===== src/rtl/pipemem_ctrl_pkg.sv =====
// Shared definitions for the pipeline MEM-stage data-memory controller:
// timeout/poison defaults, FSM encoding and the MEM/WB register bundle.
package pipemem_ctrl_pkg;

    localparam int unsigned TIMEOUT_DEF = 255;
    localparam logic [31:0] POISON_DEF  = 32'hDEADBEEF;

    typedef enum logic [0:0] {
        ST_IDLE = 1'b0,
        ST_BUSY = 1'b1
    } mem_state_t;

    typedef struct packed {
        logic        wreg;
        logic        m2reg;
        logic [31:0] mo;
        logic [31:0] alu;
        logic [4:0]  rn;
    } mw_bus_t;

    // Value written to MEM/WB load data: 0 for non-loads, poison when forced complete.
    function automatic logic [31:0] load_data(input logic        is_load,
                                              input logic        ack,
                                              input logic [31:0] rdata,
                                              input logic [31:0] poison);
        logic [31:0] result;
        if (!is_load) begin
            result = 32'h0000_0000;
        end else if (ack) begin
            result = rdata;
        end else begin
            result = poison;
        end
        return result;
    endfunction

endpackage


===== src/rtl/pipemem_ctrl_pipemwreg.sv =====
// MEM/WB pipeline register: loads on enable, inserts a bubble (controls
// cleared, data held) while the memory stage is stalled.
module pipemwreg
    import pipemem_ctrl_pkg::*;
(
    input  logic    clock,
    input  logic    reset,
    input  logic    en,
    input  logic    bubble,
    input  mw_bus_t d,
    output mw_bus_t q
);

    mw_bus_t q_r;

    // MEM/WB state: reset, bubble, load or hold
    always_ff @(posedge clock) begin
        if (reset) begin
            q_r <= '0;
        end else if (bubble) begin
            q_r.wreg  <= 1'b0;
            q_r.m2reg <= 1'b0;
        end else if (en) begin
            q_r <= d;
        end
    end

    assign q = q_r;

endmodule


===== src/rtl/pipemem_ctrl.sv =====
// MEM-stage data-memory controller: req/ack handshake with wait-state
// stalling, bounded wait with poisoned completion, and the MEM/WB register.
module pipemem_ctrl
    import pipemem_ctrl_pkg::*;
#(
    parameter int unsigned TIMEOUT = TIMEOUT_DEF,
    parameter logic [31:0] POISON  = POISON_DEF
) (
    input  logic        clock,
    input  logic        reset,
    input  logic        mvalid,
    input  logic        mwreg,
    input  logic        mm2reg,
    input  logic        mwmem,
    input  logic [31:0] malu,
    input  logic [31:0] mb,
    input  logic [4:0]  mrn,
    output logic        dmem_req,
    output logic        dmem_we,
    output logic [29:0] dmem_addr,
    output logic [31:0] dmem_wdata,
    input  logic        dmem_ack,
    input  logic [31:0] dmem_rdata,
    output logic        mem_stall,
    output logic        wwreg,
    output logic        wm2reg,
    output logic [31:0] wmo,
    output logic [31:0] walu,
    output logic [4:0]  wrn,
    output logic        merr
);

    localparam logic [7:0] TIMEOUT_LAST = 8'(TIMEOUT - 32'd1);

    mem_state_t  state_r;
    mem_state_t  state_s;
    logic [7:0]  wait_cnt_r;
    logic [7:0]  wait_cnt_s;
    logic        merr_r;
    logic        merr_s;
    logic        memop_s;
    logic        busy_s;
    logic        req_s;
    logic        timeout_hit_s;
    logic        stall_s;
    mw_bus_t     w_in_s;
    mw_bus_t     w_out_s;

    // Request/stall decode and next-state logic
    always_comb begin
        state_s    = state_r;
        wait_cnt_s = wait_cnt_r;
        merr_s     = merr_r;

        memop_s       = mvalid & (mm2reg | mwmem);
        busy_s        = (state_r == ST_BUSY);
        req_s         = !reset & ((memop_s & !busy_s) | busy_s);
        timeout_hit_s = busy_s & !dmem_ack & (wait_cnt_r == TIMEOUT_LAST);
        stall_s       = req_s & !dmem_ack & !timeout_hit_s;

        case (state_r)
            ST_IDLE: begin
                if (memop_s & !dmem_ack) begin
                    state_s = ST_BUSY;
                end else begin
                    state_s = ST_IDLE;
                end
            end
            ST_BUSY: begin
                if (dmem_ack | timeout_hit_s) begin
                    state_s = ST_IDLE;
                end else begin
                    state_s = ST_BUSY;
                end
            end
            default: state_s = ST_IDLE;
        endcase

        // Counts every wait cycle of the access, including the first one issued
        // from IDLE, so forced completion lands on request cycle TIMEOUT.
        if (stall_s) begin
            wait_cnt_s = wait_cnt_r + 8'd1;
        end else begin
            wait_cnt_s = 8'd0;
        end

        if (timeout_hit_s) begin
            merr_s = 1'b1;
        end else begin
            merr_s = merr_r;
        end

        w_in_s.wreg  = mwreg & mvalid;
        w_in_s.m2reg = mm2reg & mvalid;
        w_in_s.mo    = load_data(mm2reg & mvalid, dmem_ack, dmem_rdata, POISON);
        w_in_s.alu   = malu;
        w_in_s.rn    = mrn;
    end

    // Controller state register
    always_ff @(posedge clock) begin
        if (reset) begin
            state_r    <= ST_IDLE;
            wait_cnt_r <= 8'd0;
            merr_r     <= 1'b0;
        end else begin
            state_r    <= state_s;
            wait_cnt_r <= wait_cnt_s;
            merr_r     <= merr_s;
        end
    end

    pipemwreg u_mwreg (
        .clock  (clock),
        .reset  (reset),
        .en     (!stall_s),
        .bubble (stall_s),
        .d      (w_in_s),
        .q      (w_out_s)
    );

    assign dmem_req   = req_s;
    assign dmem_we    = req_s & mwmem;
    assign dmem_addr  = malu[31:2];
    assign dmem_wdata = mb;
    assign mem_stall  = stall_s;
    assign wwreg      = w_out_s.wreg;
    assign wm2reg     = w_out_s.m2reg;
    assign wmo        = w_out_s.mo;
    assign walu       = w_out_s.alu;
    assign wrn        = w_out_s.rn;
    assign merr       = merr_r;

endmodule


===== config.mk =====
export PLATFORM = asap7
export DESIGN_NAME = pipemem_ctrl
export DESIGN_NICKNAME = d
export VERILOG_FILES = /design/src/rtl/pipemem_ctrl_pkg.sv /design/src/rtl/pipemem_ctrl_pipemwreg.sv /design/src/rtl/pipemem_ctrl.sv
export SDC_FILE = /design/constraint.sdc
export NUM_CORES = 1
export LEC_CHECK = 0
export BUFFER_PORTS_ARGS = -buffer_cell BUFx2_ASAP7_75t_R
export CAP_MARGIN = 20
export CORE_MARGIN = 1.5
export CORE_UTILIZATION = 45
export CORNER = TC
export DETAILED_ROUTE_END_ITERATION = 10
export MAX_ROUTING_LAYER = M5
export PLACE_DENSITY = 0.81
export SLEW_MARGIN = 20
export SYNTH_ARGS = -nofsm -noshare
export SYNTH_HDL_FRONTEND = slang
export SYNTH_SLANG_ARGS = --single-unit

===== constraint.sdc =====
# times in ps, capacitances in fF
create_clock -name clock -period 360 [get_ports clock]
set_input_delay 18 -clock clock [delete_from_list [all_inputs] [get_ports clock]]
set_output_delay 18 -clock clock [all_outputs]
set_load 1 [all_outputs]

; Word-level counts from Yosys, hierarchy flattened
; Index checks and enable logic that the tools add are counted.
[totals]
mem_bits_rw = 0
rom_bits = 0
wordCells = 37
register_bits = 81
latchBits = 0
memories = 0
input_bits = 108
out_inout_bits = 137
[classes]
mux = 5
order_cmp = 0
mul = 0
shifts = 0
bitwise_logic = 16
eq_ne = 1
n_addsub = 1
div_mod_pow = 0
n_reduce_logical = 6
[op_table]
columns = operator, count
row1 = $mux W32, 2
row2 = $and A1 B1 Y1, 11
row3 = $add A8 B1 Y8 const B, 1
row4 = $eq A8 B8 Y1 const B, 1
row5 = $logic_not A1 Y1, 4
row6 = $reduce_or A2 Y1, 2
row7 = $or A1 B1 Y1, 3
row8 = $mux W1, 2
row9 = $not A1 Y1, 2
row10 = $pmux W1 S2, 1

; Depth between registers and ports, before layout
[depth]
depth_word = 9
ltp_mapped = 7
mapped_depth_nobuf = 5

; Modules after synthesis
; Synthesis repeated with hierarchy kept, for this count alone.
[hier_totals]
hier_cells = 472
hier_area_um2 = 57.066
[by_module_without_submodules]
columns = module, instances, cells_per_inst, seq_area_each_um2, area_each_um2
row1 = pipemwreg, 1, 319, 20.704, 41.670
row2 = pipemem_ctrl, 1, 153, 2.916, 15.396

; Worst setup path after synthesis
; Ideal clock, no wire load.
[synth_timing]
path_type = register to register
from = register wait_cnt_r[1]
to = register u_mwreg.q_r, in the netlist u_mwreg.q[15]
t_required_ps = 339.5
period_less_slack_ps = 263.2
stages_incl_launch_ff = 8
path_buffers = 3
arrival_time_ps = 242.8
setup_slack_ps = 96.8
setup_ps = 20.5
path_cell_list = DFFHQNx1 -> BUFx6f -> NOR3x1 -> AND5x1 -> OA21x2 -> BUFx2 -> BUFx2 -> AO32x1
[synth_via]
elab_chain_cells = 4
[synth_rtl]
columns = item, line_no
row1 = start: declaration, pipemem_ctrl.sv:37  ; logic [7:0] wait_cnt_r;
row2 = start signal: assignment, pipemem_ctrl.sv:108  ; wait_cnt_r <= wait_cnt_s;
row3 = $eq A8 B8 Y1, pipemem_ctrl.sv:58  ; timeout_hit_s = busy_s & !dmem_ack & (wait_cnt_r == TIMEOUT_LAST);
row4 = $and A1 B1 Y1, pipemem_ctrl.sv:58
row5 = $logic_not A1 Y1, pipemem_ctrl.sv:59  ; stall_s = req_s & !dmem_ack & !timeout_hit_s;
row6 = $and A1 B1 Y1, pipemem_ctrl.sv:59
row7 = end: declaration, pipemem_ctrl_pipemwreg.sv:14  ; mw_bus_t q_r;
; Every way passes these cells.
; A chain may end at the register's enable or synchronous reset.

; Worst setup path after layout
[layout_timing]
from = register wait_cnt_r[1]
to = output mem_stall
[layout_via]
elab_chain_cells = 4
[layout_rtl]
columns = item, line_no
row1 = $eq A8 B8 Y1, pipemem_ctrl.sv:58
row2 = $and A1 B1 Y1, pipemem_ctrl.sv:58
row3 = $logic_not A1 Y1, pipemem_ctrl.sv:59
row4 = $and A1 B1 Y1, pipemem_ctrl.sv:59
row5 = end: declaration, pipemem_ctrl.sv:24  ; output logic mem_stall,
; Every way passes these cells.

==> flow_summary.yaml <==
power:
  power_per_cell_area_nw_per_um2: 7350
  comb_power_share_pct: 21.5
  netSwitchingPower_uw: 143
  ir_drop_mv: 3.97
  cellLeakagePower_uw: 0.0639
  p_int_uw: 404
  switching_share_pct: 26.2
  power.share.clock_pct: 26.4
  seqPwrFrac_pct: 52.2
routing:
  drtAntennaViolNets: 0
  drt_pass1_iterations: 4
  drt-initial-drc-count: 104
  totalWireLength_microns: 1470
  num_vias: 4810
  drcViolationCount: 0
  route.detailed.vias_per_inst: 6.19
  wire_per_inst_microns: 1.89
placement:
  place.gp.congestion: 0.579
  hpwl_after_detailed_placement_microns: 898
  port_buffers: 180
  preCtsSetupSlack_ps: 69.9
timing:
  drv_slew: 0
  hold_viol: 0
  max_slew.worst_pin.slew_ps: 176
  max-slew-margin-rel_pct: 44.9
  rsz0062_at_grt: "false"
  max_freq_ghz: 3.13
  setup_violating_endpoint_count_in_the_final_report: 0
  min_period_over_period_pct: 88.9
  clock_skew_ps: 6.04
  final.min_clock_period_ps: 320
  setup_total_negative_slack_ps: 0
  fin_ws_ps: 40.1
logic_synthesis:
  synthTopCellsByArea: "DFFHQNx1, BUFx2, AO32x1"
  synthesis.area_per_instance_sq_um: 0.124
  number_of_storage_elements_in_the_synthesis_netlist: 81
  synth.net_count: 514
  postSynth.asyncResetShare_pct: 0
  synth_top_cell_by_area: "DFFHQNx1"
  yosys-top-cells-count: "INVx1, BUFx2, DFFHQNx1"
  postSynth.topFlopCell: "DFFHQNx1"
  yosys.area.top_type_share_pct: 46.9
  yosysWarningCount: 1
  synth_seq_area_share_pct: 46.9
  netlist_instances: 406
  post-synth-top-count-cell: "INVx1"
  synthDistinctLibCells: 26
  syn_area_sq_um: 50.4
clock_tree:
  cts_sinks: 81
  cts_inserted_buffers: 9
  clock_tree.htree_level_count: 3
  clk_latency_ps: 65
  ctsRootBufferMaster: "BUFx2"
  tritoncts: "done"
  clkSlewWorstSetupHoldPaths_ps: 38
  clk_path_buf_depth: 2
floorplanning:
  dieHeight_microns: 13.6
  rows: 38
  floorplan.core_area_sq_um: 108
  die_w_microns: 13.6
  initial_utilization_pct: 46.7
  num_io_pins: 245
  fp.dieArea_sq_um: 184
global_route:
  globalRouteTotalUtil_pct: 11.5
  grt-ovfl-total: 0
  largest_net_degree_at_the_start_of_global_routing: 49
  grt_pass1_vias: 4354
  wire_length_of_the_first_global_routing_pass_microns: 2080
critical_path:
  worst-path-max-fanout: 7
  critical_path.startpoint_type: "flip-flop"
  critical_setup_path_kind: "flip-flop to primary output"
  crit_path_end_kind: "primary output"
  arrival_ps: 302
  worst_endpoint_required_time_ps: 342
final_layout:
  area_growth_pct: 47.6
  final_layout_size_suffix_gt1_share_pct: 56.3
  fin_nets: 805
  number_of_antenna_diodes: 0
  fillCellCount: 456
status:
  run_status: "complete, no violations"
hold_path:
  hold_path_class: "primary input to flip-flop"
run:
  drv.max_cap_violation_count: 0
==> state kept, by name, summed over array words and instances, names as in the netlist <==
name / flops
wait_cnt_r: 8
merr: 1
busy_s: 1
u_mwreg.q: 71
==> metrics by stage <==
step           hold WS, ps  cells  cell area, sq um  total power, uW  utilization, %
6_report              6.13    777              74.4              547            68.8
5_1_grt              0.307    777              74.4              564            68.8
4_1_cts              -33.0    715              69.8              535            64.6
3_5_place_dp          36.0    579              59.6              378            55.2
3_3_place_gp          36.0    579              59.6              377            55.2
2_1_floorplan         19.9    406              50.4              351               -
==> final timing paths <==
check	start	to	slack, ps	cells past startpoint
worst min-delay path	dmem_rdata[25]	u_mwreg.q[62]$_SDFFE_PP0N_	6	5
worst min register to register	u_mwreg.q[60]$_SDFFE_PP0N_	u_mwreg.q[60]$_SDFFE_PP0N_	51	1
worst max-delay path	wait_cnt_r[1]$_SDFF_PP0_	mem_stall	40	5
worst max register to register	wait_cnt_r[1]$_SDFF_PP0_	u_mwreg.q[36]$_SDFFE_PP0N_	46	5
==> placed cells by master, fill, tap and decap left out <==
master,Yosys,final
BUFx4f,1,4
OA21x2,2,2
DFFHQNx1,81,80
DFFHQNx2,0,1
OAI22x1,15,15
NOR3x1,1,1
OAI21x1,3,3
BUFx2,83,371
AO32x1,45,45
XOR2x2,2,2
OR3x1,3,3
AOI211x1,1,1
NAND2x2,1,1
BUFx6f,2,1
AND2x2,2,2
AOI221x1,9,9
AND4x1,1,1
NOR2x1,5,5
AND5x1,1,1
AND3x1,9,9
AO21x1,25,25
BUFx3,1,4
INVx2,1,1
INVx1,100,100
BUFx10,0,1
OR2x2,4,4
INVx3,0,1
OR5x1,2,2
NAND2x1,6,6
==> repair_timing <==
item                                   CTS  global route
resized for setup                        0             1
endpoints found under the hold margin   71            35
setup endpoints to repair                0             1
hold buffers                           121            61
setup buffers                            0             1
==> cell type report <==
| type | instances | area [sq um] | area share [%] |
|---|---|---|---|
| tap | 76 | 2.22 | 2.98 |
| timing repair buffer | 367 | 26.9 | 36.1 |
| inverter | 101 | 4.43 | 5.96 |
| multi-input combinational | 137 | 15.8 | 21.3 |
| sequential | 81 | 23.6 | 31.8 |
| clock buffer | 14 | 1.33 | 1.78 |
| clock inverter | 1 | 0.0729 | 0.0980 |
==> power groups by stage <==
stage          clock (uW)  combinational, uW  sequential [uW]
2_1_floorplan           0               54.8              296
3_3_place_gp            0               80.3              297
3_5_place_dp            0               81.2              297
4_1_cts               147                103              285
5_1_grt               155                123              286
6_report              144                117              285
==> critical path: stages (launching register included) <==
cell      delay, ps
DFFHQNx2         81
OR3x1            36
OR5x1            58
NAND2x2          18
INVx2            18
BUFx2            25
==> logic make-up (layout without fill, tap and decap cells) <==
kind of cell / Yosys count / after routing / share of synthesized area, %
AOI/OAI and AO/OA: 100 / 100 / 24.2
xor gates and xnor gates: 2 / 2 / 0.636
buffers and inverters: 188 / 483 / 21.8
DFF: 81 / 81 / 46.9
and+or+nand+nor: 35 / 35 / 6.54
==> layer usage <==
metal / routed length [microns] / track usage [%] / part of all wire [%]
M7: 0 / - / 0
M6: 0 / - / 0
M5: 125 / 5.12 / 8.5
M4: 145 / 2.94 / 9.9
M3: 723 / 18.5 / 49
M2: 475 / 16.7 / 32
No activity file was read; power rests on OpenSTA's default activity.
